`src/rtl/lsu_mem_ctrl.sv`:
```
// lsu_mem_ctrl
// Load/store controller that sits in front of a word-addressed data memory.
// The memory has a synchronous read with one cycle of latency, writes whole
// words only, and returns the old word on a write cycle.
// The controller:
//   - turns byte addresses into word indices,
//   - does read-modify-write for byte and halfword stores,
//   - sign/zero-extends load data,
//   - rejects misaligned or illegal requests without touching memory.
//
// Ports:
//   clk, rst_n        rising-edge clock, asynchronous active-low reset
//   req_valid/ready   request handshake; ready is high only when idle
//   req_we            1 = store, 0 = load
//   req_funct3        RV32I width/sign encoding
//   req_addr          byte address
//   req_wdata         right-aligned store data
//   resp_valid        one-cycle completion pulse
//   resp_rdata        extended load data (0 for stores and errors)
//   resp_err          misaligned/illegal flag, qualified by resp_valid
//   mem_address       word index to memory
//   mem_write_data    word written to memory
//   mem_write_enable  memory write strobe
//   mem_read_data     registered memory read data
module lsu_mem_ctrl #(
    parameter int ADDR_WORDS_LOG2 = 12
) (
    input  logic        clk,
    input  logic        rst_n,
    input  logic        req_valid,
    output logic        req_ready,
    input  logic        req_we,
    input  logic [2:0]  req_funct3,
    input  logic [31:0] req_addr,
    input  logic [31:0] req_wdata,
    output logic        resp_valid,
    output logic [31:0] resp_rdata,
    output logic        resp_err,
    output logic [31:0] mem_address,
    output logic [31:0] mem_write_data,
    output logic        mem_write_enable,
    input  logic [31:0] mem_read_data
);

    // Byte-address bits that matter; everything above aliases.
    localparam int AW = ADDR_WORDS_LOG2 + 2;

    typedef enum logic [2:0] {IDLE, RD, LDRET, MERGE, WR} state_e;

    state_e        state_q, state_d;
    logic          we_q, we_d;
    logic [2:0]    funct3_q, funct3_d;
    logic [AW-1:0] addr_q, addr_d;
    logic [31:0]   wdata_q, wdata_d;
    logic          resp_valid_q, resp_valid_d;
    logic          resp_err_q, resp_err_d;
    logic [31:0]   resp_rdata_q, resp_rdata_d;

    logic          accept;
    logic          req_err;
    logic [7:0]    byte_sel;
    logic [15:0]   half_sel;
    logic [31:0]   load_data;
    logic [31:0]   merge_data;
    logic          addr_unused;

    assign addr_unused = ^req_addr[31:AW];
    assign accept      = req_valid && (state_q == IDLE);

    // Request legality, evaluated on the live inputs at accept time.
    // Store funct3 011 has no RV32I meaning and is treated as illegal too.
    always_comb begin
        req_err = 1'b0;
        if (req_we) begin
            case (req_funct3)
                3'b000:  req_err = 1'b0;
                3'b001:  req_err = req_addr[0];
                3'b010:  req_err = |req_addr[1:0];
                default: req_err = 1'b1;
            endcase
        end else begin
            case (req_funct3)
                3'b000, 3'b100: req_err = 1'b0;
                3'b001, 3'b101: req_err = req_addr[0];
                3'b010:         req_err = |req_addr[1:0];
                default:        req_err = 1'b1;
            endcase
        end
    end

    // State register.
    always_ff @(posedge clk or negedge rst_n) begin
        if (!rst_n) begin
            state_q <= IDLE;
        end else begin
            state_q <= state_d;
        end
    end

    // Next-state logic. SW skips the read since it overwrites the whole word.
    always_comb begin
        state_d = state_q;
        case (state_q)
            IDLE: begin
                if (accept && !req_err) begin
                    state_d = (req_we && req_funct3 == 3'b010) ? WR : RD;
                end
            end
            RD:      state_d = we_q ? MERGE : LDRET;
            LDRET:   state_d = IDLE;
            MERGE:   state_d = IDLE;
            WR:      state_d = IDLE;
            default: state_d = IDLE;
        endcase
    end

    // Outputs decoded from state, so reset kills the write strobe at once.
    always_comb begin
        req_ready        = (state_q == IDLE);
        mem_write_enable = (state_q == MERGE) || (state_q == WR);
        mem_address      = {{(32 - ADDR_WORDS_LOG2){1'b0}}, addr_q[AW-1:2]};
        mem_write_data   = (state_q == MERGE) ? merge_data : wdata_q;
    end

    // Lane extraction and extension for loads.
    always_comb begin
        case (addr_q[1:0])
            2'd0:    byte_sel = mem_read_data[7:0];
            2'd1:    byte_sel = mem_read_data[15:8];
            2'd2:    byte_sel = mem_read_data[23:16];
            default: byte_sel = mem_read_data[31:24];
        endcase
        half_sel = addr_q[1] ? mem_read_data[31:16] : mem_read_data[15:0];
        case (funct3_q)
            3'b000:  load_data = {{24{byte_sel[7]}}, byte_sel};
            3'b001:  load_data = {{16{half_sel[15]}}, half_sel};
            3'b100:  load_data = {24'h0, byte_sel};
            3'b101:  load_data = {16'h0, half_sel};
            default: load_data = mem_read_data;
        endcase
    end

    // Lane replacement for SB/SH read-modify-write.
    always_comb begin
        merge_data = mem_read_data;
        if (funct3_q[1:0] == 2'b00) begin
            case (addr_q[1:0])
                2'd0:    merge_data[7:0]   = wdata_q[7:0];
                2'd1:    merge_data[15:8]  = wdata_q[7:0];
                2'd2:    merge_data[23:16] = wdata_q[7:0];
                default: merge_data[31:24] = wdata_q[7:0];
            endcase
        end else if (addr_q[1]) begin
            merge_data[31:16] = wdata_q[15:0];
        end else begin
            merge_data[15:0] = wdata_q[15:0];
        end
    end

    // Request latch and response generation. Errors respond straight
    // from IDLE; every other response leaves the last active state.
    always_comb begin
        we_d         = we_q;
        funct3_d     = funct3_q;
        addr_d       = addr_q;
        wdata_d      = wdata_q;
        resp_valid_d = 1'b0;
        resp_err_d   = 1'b0;
        resp_rdata_d = resp_rdata_q;
        if (accept) begin
            we_d     = req_we;
            funct3_d = req_funct3;
            addr_d   = req_addr[AW-1:0];
            wdata_d  = req_wdata;
        end
        case (state_q)
            IDLE: begin
                if (accept && req_err) begin
                    resp_valid_d = 1'b1;
                    resp_err_d   = 1'b1;
                    resp_rdata_d = 32'h0;
                end
            end
            LDRET: begin
                resp_valid_d = 1'b1;
                resp_rdata_d = load_data;
            end
            MERGE, WR: begin
                resp_valid_d = 1'b1;
                resp_rdata_d = 32'h0;
            end
            default: ;
        endcase
    end

    always_ff @(posedge clk or negedge rst_n) begin
        if (!rst_n) begin
            we_q         <= 1'b0;
            funct3_q     <= 3'h0;
            addr_q       <= '0;
            wdata_q      <= 32'h0;
            resp_valid_q <= 1'b0;
            resp_err_q   <= 1'b0;
            resp_rdata_q <= 32'h0;
        end else begin
            we_q         <= we_d;
            funct3_q     <= funct3_d;
            addr_q       <= addr_d;
            wdata_q      <= wdata_d;
            resp_valid_q <= resp_valid_d;
            resp_err_q   <= resp_err_d;
            resp_rdata_q <= resp_rdata_d;
        end
    end

    assign resp_valid = resp_valid_q;
    assign resp_err   = resp_err_q;
    assign resp_rdata = resp_rdata_q;

endmodule

```
`config.mk`:
```
export PLATFORM = ihp-sg13g2
export DESIGN_NAME = lsu_mem_ctrl
export DESIGN_NICKNAME = d
export VERILOG_FILES = /design/src/rtl/lsu_mem_ctrl.sv
export SDC_FILE = /design/constraint.sdc
export NUM_CORES = 1
export LEC_CHECK = 0
export BUFFER_PORTS_ARGS = -buffer_cell sg13g2_buf_1
export CAP_MARGIN = 20
export CORE_ASPECT_RATIO = 1.5
export CORE_MARGIN = 35
export CORE_UTILIZATION = 50
export CTS_CLUSTER_SIZE = 6
export DETAILED_ROUTE_END_ITERATION = 16
export PLACE_DENSITY = 0.81
export SLEW_MARGIN = 15
export SYNTH_ARGS = -nofsm -noshare
export SYNTH_HDL_FRONTEND = slang
export SYNTH_SLANG_ARGS = --single-unit
```
`constraint.sdc`:
```
create_clock -name clk -period 3.5 [get_ports clk]
set_clock_uncertainty 0.15 [all_clocks]
set_input_delay 0.175 -clock clk [delete_from_list [all_inputs] [get_ports clk]]
set_output_delay 0.175 -clock clk [all_outputs]
set_load 0.02 [all_outputs]
```
==> out/qor.txt, run 1 <==
========================================================================================================
Number of violations reported at the end of detailed-routing iteration 0 ..................          408
Leading cell type in the layout, fill and taps excluded ................................... sg13g2_buf_1
Standard-cell rows ........................................................................           42
Internal reg-to-reg setup slack ...........................................................      1710 ps
Data required time at the worst endpoint ..................................................      3170 ps
Number of clock sinks .....................................................................           87
Hold Path Cell Cnt ........................................................................            3
Number of warnings issued by yosys ........................................................            1
Critical register-to-register path startpoint .............................................   state_q[1]
Violations in the final reports ........................................................... fanout limit
Chip width ................................................................................       180 um
Die area ..................................................................................  42,100 um^2
Maximum vdd drop ..........................................................................    10,100 uV
Type of origin of the critical path .......................................................     register
RR Endpoint ...............................................................................   wdata_q[2]
Antenna cell count ........................................................................            0
DRC errors left ...........................................................................            0
Logic gate share of total power ...........................................................        0.335
Internal power of the cells ...............................................................    0.00322 W
IO Count ..................................................................................          203
Total standard cell area after synthesis ..................................................    9010 um^2
Portion of total power attributed to sequential cells .....................................        0.446
GR Util All Layers ........................................................................       0.0845
Sum of negative setup slack ...............................................................         0 ps
Total overflow reported by the global router ..............................................            0
Leakage power .............................................................................       447 nW
Die H .....................................................................................       234 um
Total of cells resized after clock tree synthesis .........................................            0
Wire length reported by the detailed router ...............................................      26.7 mm
Buffers on Ports ..........................................................................          164
Combined buffer and inverter count along the critical path ................................            3
Maximum fanout along the worst path .......................................................            8
Number of buffers on the longest clock path ...............................................            2
Crit path top cell by count ............................................................... sg13g2_buf_1
Clock tree from TritonCTS .................................................................        built
Utilization after layout ..................................................................        0.680
Clock network latency to the later pin of the worst-skew pair .............................       300 ps
Highest Clock Rate ........................................................................      464 MHz
Outcome ................................................................................... finished with violations
Relative contribution of the clock network to total power .................................        0.218
Cell with the largest stage delay on the worst path ....................................... sg13g2_a21oi_2
Switching component of the power ..........................................................    0.00140 W
First-pass DRT Iterations .................................................................            5
Effective utilization at floorplan ........................................................        0.519
Post-layout min period ....................................................................      2160 ps
Worst path max stage delay ................................................................       270 ps
Total setup violations reported at the end of the flow ....................................            0
Post-CTS clock slew at the launch and capture registers of the worst setup and hold paths .        30 ps
Most frequent cells in the layout ......................................................... sg13g2_buf_1 (216), sg13g2_dfrbpq_1 (87), sg13g2_mux2_1 (78), sg13g2_dlygate4sd3_1 (66), sg13g2_nand3_1 (46)
Number of levels in the clock H-tree ......................................................            4
Dominant delay contributor by cell family on the critical path ............................ compound AO/OA/AOI/OAI gates
Total via count after detailed routing ....................................................        4,827
Core footprint ............................................................................  17,400 um^2
Clock Root Buffer ......................................................................... sg13g2_buf_8
# nets final ..............................................................................          854
Endpoint of the worst hold-timing path .................................................... resp_rdata[3]
Initial antenna violation count ...........................................................            0
Unrepaired setup endpoints after global routing ...........................................        false
Worst hold slack ..........................................................................      26.8 ps
CP endpoint kind ..........................................................................  output port
Vias in the first global route ............................................................        4,842
Syn_area_per_cell .........................................................................    17.7 um^2
Portion of the post-synthesis area used by sequential elements ............................        0.473
Max cap viols .............................................................................            0
Net switching share of the total power ....................................................        0.303
Number of routed nets with antenna violations .............................................            0
Critical path data arrival time ...........................................................      1830 ps
Number of distinct library cells after synthesis ..........................................           31
Actual transition at the worst max-transition pin .........................................       485 ps
Pin count of the biggest net entering global routing ......................................           17
Area grow syn2layout ......................................................................        31.0%
Source of the worst hold timing path ...................................................... mem_read_data[3]
Number of failing hold endpoints at the final stage .......................................            0
Proportion of layout cells with a drive suffix above 1 ....................................       0.0277
Class of the worst hold path ..............................................................    in -> reg
Routed wire length per instance ...........................................................      35.2 um
Clock buffers created by TritonCTS ........................................................           17
Via density ...............................................................................         6.37
Routability congestion estimate from global placement .....................................        0.597
Top_reg_cell synth ........................................................................ sg13g2_dfrbpq_1
Register bit count reported by yosys ......................................................           87
Tapcell count .............................................................................            0
Gate count after technology mapping .......................................................          509
Area occupied by multi-input gates ........................................................    3840 um^2
Remaining max-slew budget at the tightest pin .............................................        0.807
Max-fanout violation count ................................................................            1
Cells traversed along the worst timing path ............................................... buf_1, or2_1, buf_1, a21o_1, a21oi_2, mux2_1, buf_1
Final Max Slew Viols ......................................................................            0
Seq. cell area ............................................................................    4260 um^2
Reg2reg path depth ........................................................................            7
Setup Crit Path Kind ......................................................................   reg -> out
First-pass GRT wire length ................................................................      38.4 mm
Ratio of total power to cell area .........................................................  392 nW/um^2
DP HPWL ...................................................................................      21.5 mm
Number of fill cells in the layout ........................................................          794
Final clock period utilization by the worst path ..........................................        0.616
========================================================================================================
[layout make-up]
| class | instances | share of cell area |
|---|---|---|
| Sequential cell | 87 | 0.361 |
| Multi-Input combinational cell | 321 | 0.325 |
| Timing Repair Buffer | 282 | 0.224 |
| Clock buffer | 17 | 0.0635 |
| Tie cell | 20 | 0.0123 |
| Inverter | 22 | 0.0101 |
| Clock inverter | 9 | 0.00415 |
[per-stage QoR]
step,std cells,setup slack (ps),instance area (um^2),total power (W)
after global placement,666,1690,9930,0.00353
after detailed placement,666,1670,9930,0.00359
after floorplan,528,2180,9150,0.00315
final,758,1340,11800,0.00463
after CTS,758,1330,11800,0.00465
after global routing,758,1190,11800,0.00486
[cells by family after synthesis]
family,Yosys count,synth area share
AND/OR/NAND/NOR,145,0.148
buffers and inverters,100,0.101
AO/OA/AOI/OAI,97,0.116
flip-flops,87,0.473
multiplexers,79,0.161
other,1,0.000805
[sequential cells by signal, summed over array words and instances, names as in the netlist]
name	count
addr_q	14
funct3_q	3
resp_err	1
resp_rdata	32
resp_valid	1
state_q	3
wdata_q	32
we_q	1
[routing by layer]
metal	wire length, um	track usage
Metal5	53	0
Metal4	2050	0.00520
Metal3	11500	0.129
Metal2	13100	0.212
[how the worst max path moves through the flow]
stage | start | to | slack, ps | cells past startpoint
after floorplan | funct3_q[1] | mem_write_data[0] | 2180 | 8
after global placement | funct3_q[0] | mem_write_data[7] | 1690 | 7
after detailed placement | funct3_q[0] | mem_write_data[7] | 1670 | 7
after CTS | funct3_q[0] | mem_write_data[7] | 1330 | 7
after global routing | funct3_q[0] | mem_write_data[0] | 1190 | 7
final | funct3_q[0] | mem_write_data[7] | 1340 | 7
[worst reg2reg max path: cells and delay by family, from the launching register on]
| family | cells | stage delay (ps) |
|---|---|---|
| buf+inv | 3 | 600 |
| mux | 1 | 190 |
| simple gates | 3 | 500 |
| flops | 1 | 220 |
[repair_timing]
item / in CTS / in global routing
setup buffers: 0 / 0
hold buffers: 66 / 0
endpoints found under the setup margin: 0 / 0
hold endpoints to repair: 66 / 0
[cells in the mapped netlist, types with 8 or more instances]
| master | n | area [um^2] |
|---|---|---|
| sg13g2_buf_1 | 43 | 312 |
| sg13g2_buf_2 | 16 | 145 |
| sg13g2_dfrbpq_1 | 87 | 4260 |
| sg13g2_nand2b_1 | 9 | 81.6 |
| sg13g2_mux2_1 | 78 | 1420 |
| sg13g2_a22oi_1 | 14 | 152 |
| sg13g2_nand2_1 | 30 | 218 |
| sg13g2_buf_4 | 13 | 189 |
| sg13g2_nor2b_1 | 8 | 72.6 |
| sg13g2_a21o_1 | 14 | 178 |
| sg13g2_and3_1 | 15 | 191 |
| sg13g2_o21ai_1 | 37 | 336 |
| sg13g2_nand3_1 | 46 | 417 |
| sg13g2_inv_1 | 22 | 120 |
| sg13g2_a21oi_1 | 15 | 136 |
| sg13g2_and2_1 | 11 | 99.8 |
| sg13g2_a221oi_1 | 16 | 232 |
[power by group through the flow]
stage	Clock, W	Sequential [W]	Combinational [W]
4_1_cts	0.00102	0.00207	0.00156
3_5_place_dp	0	0.00208	0.00151
5_1_grt	0.00106	0.00210	0.00170
6_report	0.00101	0.00206	0.00155
3_3_place_gp	0	0.00206	0.00147
2_1_floorplan	0	0.00207	0.00108
Note: power is estimated with default switching activity, not from simulation.
==> run 2: changes to the inputs <==
Settings changed: ABC_AREA set to 1.
Clock period 3.5 ns to 2 ns, I/O delays scaled along.
==> out/qor.txt, run 2 <==
========================================================================================================
Outcome ................................................................................... finished with violations
Violations in the final reports ........................................................... fanout limit
Register bit count reported by yosys ......................................................           87
Via density ...............................................................................         5.91
Data required time at the worst endpoint ..................................................      1750 ps
Total via count after detailed routing ....................................................        5,441
Tot Pwr ...................................................................................    0.00900 W
Setup Crit Path Kind ......................................................................   reg -> out
Logic gate share of total power ...........................................................        0.383
Maximum fanout along the worst path .......................................................            8
Area fraction of the dominant cell type after synthesis ...................................        0.483
First-pass GRT wire length ................................................................      39.6 mm
Highest Clock Rate ........................................................................      530 MHz
Antenna cell count ........................................................................            0
Wire length reported by the detailed router ...............................................      27.5 mm
Dominant delay contributor by cell family on the critical path ............................ buffers and inverters
Actual transition at the worst max-transition pin .........................................       523 ps
Standard-cell rows ........................................................................           42
Remaining max-slew budget at the tightest pin .............................................        0.791
Number of failing hold endpoints at the final stage .......................................            0
Maximum vdd drop ..........................................................................      7100 uV
Cells traversed along the worst timing path ............................................... nor2_2, nor2_2, buf_2, nor2_2, nand2_2, buf_1, buf_2, o21ai_1, buf_1
Total setup violations reported at the end of the flow ....................................            0
Ratio of total power to cell area .........................................................  739 nW/um^2
Top_reg_cell synth ........................................................................ sg13g2_dfrbpq_1
Cell types with the highest counts after synthesis ........................................ sg13g2_nand2_1 (194), sg13g2_dfrbpq_1 (87), sg13g2_o21ai_1 (80), sg13g2_inv_1 (68), sg13g2_buf_1 (47)
Type of origin of the critical path .......................................................     register
Chip width ................................................................................       179 um
Number of warnings issued by yosys ........................................................            1
Leading cell type in the layout, fill and taps excluded ................................... sg13g2_buf_1
CP endpoint kind ..........................................................................  output port
Number of violations reported at the end of detailed-routing iteration 0 ..................          428
Total standard cell area after synthesis ..................................................    8830 um^2
Tapcell count .............................................................................            0
Net switching share of the total power ....................................................        0.347
Core footprint ............................................................................  17,100 um^2
Initial antenna violation count ...........................................................            0
Number of buffers on the longest clock path ...............................................            2
Post-CTS clock slew at the launch and capture registers of the worst setup and hold paths .        30 ps
Worst path max stage delay ................................................................       240 ps
Internal power of the cells ...............................................................    0.00587 W
Clock Root Buffer ......................................................................... sg13g2_buf_8
Critical path data arrival time ...........................................................      1640 ps
Routability congestion estimate from global placement .....................................        0.588
Unrepaired setup endpoints after global routing ...........................................        false
Die H .....................................................................................       233 um
Gate count after technology mapping .......................................................          633
Number of non-filler instances in the completed layout ....................................          920
Buffers on Ports ..........................................................................          164
Effective utilization at floorplan ........................................................        0.515
Sum of negative setup slack ...............................................................         0 ps
Final Max Slew Viols ......................................................................            0
Portion of total power attributed to sequential cells .....................................        0.421
Leakage power .............................................................................       413 nW
GR Util All Layers ........................................................................       0.0876
Clock buffers created by TritonCTS ........................................................           17
Max cap viols .............................................................................            0
Max-fanout violation count ................................................................            1
Switching component of the power ..........................................................    0.00312 W
Die area ..................................................................................  41,600 um^2
Routed wire length per instance ...........................................................      29.9 um
DRC errors left ...........................................................................            0
Vias in the first global route ............................................................        5,212
Post-layout min period ....................................................................      1890 ps
Top area cells in the synthesized netlist ................................................. sg13g2_dfrbpq_1 (48%), sg13g2_nand2_1 (16%), sg13g2_o21ai_1 (8.2%)
Number of distinct library cells after synthesis ..........................................           23
Proportion of layout cells with a drive suffix above 1 ....................................       0.0370
Number of levels in the clock H-tree ......................................................            4
First-pass DRT Iterations .................................................................            5
Number of routed nets with antenna violations .............................................            0
DP HPWL ...................................................................................      21.9 mm
Most frequent cell after synthesis ........................................................ sg13g2_nand2_1
Clock tree from TritonCTS .................................................................        built
Portion of the post-synthesis area used by sequential elements ............................        0.483
Pin count of the biggest net entering global routing ......................................           17
# nets final ..............................................................................        1,016
Clock network latency to the later pin of the worst-skew pair .............................       300 ps
Area grow syn2layout ......................................................................        37.9%
Class of the worst hold path ..............................................................    in -> reg
Number of clock sinks .....................................................................           87
Total overflow reported by the global router ..............................................            0
IO Count ..................................................................................          203
Number of placed instances with taps included .............................................          814
Relative contribution of the clock network to total power .................................        0.196
Final clock period utilization by the worst path ..........................................        0.943
Worst hold slack ..........................................................................      30.2 ps
Combined buffer and inverter count along the critical path ................................            4
Most frequent cells in the layout ......................................................... sg13g2_buf_1 (226), sg13g2_nand2_1 (194), sg13g2_dfrbpq_1 (87), sg13g2_o21ai_1 (80), sg13g2_inv_1 (77)
Crit path top cell by count ............................................................... sg13g2_nor2_2
Cell taking the most area after synthesis ................................................. sg13g2_dfrbpq_1
Syn_area_per_cell .........................................................................    14.0 um^2
Cell with the largest stage delay on the worst path ....................................... sg13g2_dfrbpq_1
========================================================================================================
run 2: logic make-up after synthesis:
family	synth area share
simple gates	0.216
compound gates	0.155
buf+inv	0.100
flops	0.483
mux	0.0452
other cells	0.000822
run 2: area by class of cell:
| class | instances | area (um^2) |
|---|---|---|
| clock buffers | 17 | 749 |
| flip-flops and latches | 87 | 4260 |
| multi-input cells | 412 | 3680 |
| inverters | 71 | 396 |
| fillers | 758 | 4970 |
| tie cells | 20 | 145 |
| clock inverters | 9 | 49.0 |
| repair buffers | 304 | 2900 |
run 2: worst reg2reg max path: stages, from the launching register on:
cell                  delay [ps]
sg13g2_dfrbpq_1              240
sg13g2_nor2_2                150
sg13g2_buf_1                 100
sg13g2_inv_1                  50
sg13g2_nor2_2                 90
sg13g2_inv_2                  90
sg13g2_nand2_2                80
sg13g2_inv_1                  90
sg13g2_a21oi_1               120
sg13g2_nand2_1                60
sg13g2_dlygate4sd3_1         390
sg13g2_nand2_1                40
run 2: timing repair:
action	4_1_cts	5_1_grt
hold buffers	73	1
setup endpoints to repair	2	5
pin swaps	1	2
setup buffers	0	6
gates resized for setup	0	2
hold endpoints to repair	73	1
run 2: worst paths after layout:
check,startpoint,endpoint,slack [ps],depth (start not counted)
setup / recovery,funct3_q[1],mem_write_data[1],110,9
hold / removal,mem_read_data[13],resp_rdata[13],30,5
setup reg to reg,funct3_q[1],resp_rdata[4],230,11
hold reg to reg,resp_rdata[5],resp_rdata[5],140,2
max in group asynchronous,rst_n,resp_rdata[5],810,4
min in group asynchronous,rst_n,resp_valid,350,2
run 2: stage by stage:
step	setup WS [ps]	utilization	cell area (um^2)
floorplan	736	-	8970
global placement	414	0.590	10100
detailed placement	334	0.590	10100
CTS	10.1	0.706	12100
global route	3.16	0.710	12200
finish	114	0.710	12200
run 2: power by group through the flow:
stage	Clock (W)	Combinational [W]	Sequential, W
5_1_grt	0.00185	0.00381	0.00385
3_3_place_gp	0	0.00318	0.00379
2_1_floorplan	0	0.00204	0.00386
4_1_cts	0.00178	0.00339	0.00379
3_5_place_dp	0	0.00325	0.00380
6_report	0.00177	0.00344	0.00379
run 2: per-layer routing:
layer,routed length (um),vias up,global-route usage
Metal5,10,-,0
Metal3,11400,297,0.129
Metal1,-,2642,-
Metal2,13900,2498,0.224
Metal4,2190,4,0.00693
==> run 3: changes to the inputs <==
Settings changed: CORE_UTILIZATION 50 to 44, PLACE_DENSITY 0.81 to 0.72.
==> out/qor.txt, run 3 (synthesized netlist as in run 2, its figures left out) <==
========================================================================================================
Routed length on Metal2 ...................................................................      13.6 mm
Number of failing hold endpoints at the final stage .......................................            0
Utilization after layout ..................................................................        0.618
Max cap viols .............................................................................            0
Chip width ................................................................................       186 um
Number of routed nets with antenna violations .............................................            0
Buffers on Ports ..........................................................................          164
Vias in the first global route ............................................................        5,138
Die H .....................................................................................       244 um
GR Util All Layers ........................................................................       0.0797
Setup Crit Path Kind ......................................................................   reg -> out
Core footprint ............................................................................  19,600 um^2
Proportion of layout cells with a drive suffix above 1 ....................................       0.0350
Initial antenna violation count ...........................................................            0
Post-CTS clock slew at the launch and capture registers of the worst setup and hold paths .        30 ps
Clock tree from TritonCTS .................................................................        built
Number of violations reported at the end of detailed-routing iteration 0 ..................          402
Number of clock sinks .....................................................................           87
Number of buffers on the longest clock path ...............................................            2
Area grow syn2layout ......................................................................        37.1%
Ratio of total power to cell area .........................................................  736 nW/um^2
Unrepaired setup endpoints after global routing ...........................................        false
Sum of negative setup slack ...............................................................         0 ps
Effective utilization at floorplan ........................................................        0.451
Class of the worst hold path ..............................................................    in -> reg
Cells traversed along the worst timing path ............................................... nor2_2, nor2_2, buf_1, nor2_2, nand2_2, buf_1, o21ai_1, buf_1
Type of origin of the critical path .......................................................     register
Max-fanout violation count ................................................................            1
Data required time at the worst endpoint ..................................................      1750 ps
Worst path max stage delay ................................................................       250 ps
Violations in the final reports ........................................................... fanout limit
Critical path data arrival time ...........................................................      1570 ps
Maximum fanout along the worst path .......................................................            8
Total overflow reported by the global router ..............................................            0
Relative contribution of the clock network to total power .................................        0.197
Internal power of the cells ...............................................................    0.00585 W
Leakage power .............................................................................       551 nW
Standard-cell rows ........................................................................           45
Routed wire length per instance ...........................................................      29.6 um
Maximum vdd drop ..........................................................................      9840 uV
Antenna cell count ........................................................................            0
Final Max Slew Viols ......................................................................            0
Tapcell count .............................................................................            0
Via density ...............................................................................         5.73
Outcome ................................................................................... finished with violations
Cell with the largest stage delay on the worst path ....................................... sg13g2_dfrbpq_1
Most frequent cells in the layout ......................................................... sg13g2_buf_1 (225), sg13g2_nand2_1 (194), sg13g2_dfrbpq_1 (87), sg13g2_o21ai_1 (80), sg13g2_inv_1 (77)
Metal3 layer wire length in the routed design .............................................      11.7 mm
Switching component of the power ..........................................................    0.00305 W
Number of levels in the clock H-tree ......................................................            4
Logic gate share of total power ...........................................................        0.378
Wire length reported by the detailed router ...............................................      27.1 mm
Clock buffers created by TritonCTS ........................................................           17
# nets final ..............................................................................        1,011
Final clock period utilization by the worst path ..........................................        0.912
Net switching share of the total power ....................................................        0.343
Highest Clock Rate ........................................................................      548 MHz
DRC errors left ...........................................................................            0
Total via count after detailed routing ....................................................        5,243
Pin count of the biggest net entering global routing ......................................           17
First-pass GRT wire length ................................................................      38.9 mm
Total setup violations reported at the end of the flow ....................................            0
IO Count ..................................................................................          203
Post-layout min period ....................................................................      1820 ps
Portion of total power attributed to sequential cells .....................................        0.425
Metal4 layer wire length in the routed design .............................................      1.80 mm
Total of cells resized after clock tree synthesis .........................................            0
Actual transition at the worst max-transition pin .........................................       338 ps
Tot Pwr ...................................................................................    0.00891 W
Die area ..................................................................................  45,200 um^2
DP HPWL ...................................................................................      22.3 mm
Routability congestion estimate from global placement .....................................        0.591
First-pass DRT Iterations .................................................................            5
Remaining max-slew budget at the tightest pin .............................................        0.865
Clock Root Buffer ......................................................................... sg13g2_buf_8
CP endpoint kind ..........................................................................  output port
Clock network latency to the later pin of the worst-skew pair .............................       300 ps
Leading cell type in the layout, fill and taps excluded ................................... sg13g2_buf_1
========================================================================================================
-- run 3: changes by cell type in the layout (fill, tap and decap cells not counted) --
cell                  delta
sg13g2_buf_1             -1
sg13g2_buf_2             -1
sg13g2_buf_8             -1
sg13g2_dlygate4sd3_1     -2
-- run 3: worst paths after layout --
check	slack [ps]	end	startpoint	depth (start not counted)
min in group asynchronous	360	resp_valid	rst_n	2
worst max register to register	270	resp_rdata[0]	addr_q[1]	9
worst max-delay path	180	mem_write_data[1]	funct3_q[1]	8
worst min register to register	140	resp_rdata[26]	resp_rdata[26]	2
max in group asynchronous	810	wdata_q[19]	rst_n	4
worst min-delay path	10	resp_rdata[27]	mem_read_data[27]	5
-- run 3: area by class of cell --
type | instances | area (um^2)
Tie cell | 20 | 145
Sequential cell | 87 | 4260
Clock inverter | 9 | 49.0
Inverter | 71 | 396
Clock buffer | 17 | 749
Timing Repair Buffer | 299 | 2830
Fill cell | 1040 | 7490
Multi-Input combinational cell | 412 | 3680
-- run 3: power by group through the flow --
stage	combinational [W]	clock, W	sequential [W]
2_1_floorplan	0.00204	0	0.00386
3_3_place_gp	0.00319	0	0.00378
3_5_place_dp	0.00325	0	0.00381
4_1_cts	0.00338	0.00179	0.00379
5_1_grt	0.00374	0.00185	0.00385
6_report	0.00336	0.00176	0.00378
-- run 3: stage by stage --
step,worst slack (ps),hold WS (ps),instance area [um^2],instances
2_1_floorplan,736,47.0,8970,652
3_3_place_gp,403,112,10100,813
3_5_place_dp,342,114,10100,813
4_1_cts,11.2,0.109,12100,911
5_1_grt,36.4,2.90,12100,915
6_report,175,10.9,12100,915
-- run 3: worst max-delay path, delay by kind of cell, from the launching register on --
kind	cells	cell delay (ps)
DFF	1	250
and+or+nand+nor	4	440
buffers and inverters	3	480
AOI/OAI and AO/OA	1	120
-- run 3: repair_timing --
action / 4_1_cts / 5_1_grt
hold endpoints to repair: 72 / 0
setup buffers: 0 / 4
endpoints found under the setup margin: 0 / 13
hold buffers: 72 / 0
-- run 3: routing by layer --
metal	up-vias	track usage	share of wire
Metal2	2363	0.205	0.50
Metal4	3	0.00293	0.066
Metal3	230	0.120	0.43
Metal1	2647	-	-
Metal5	-	0	0.00066
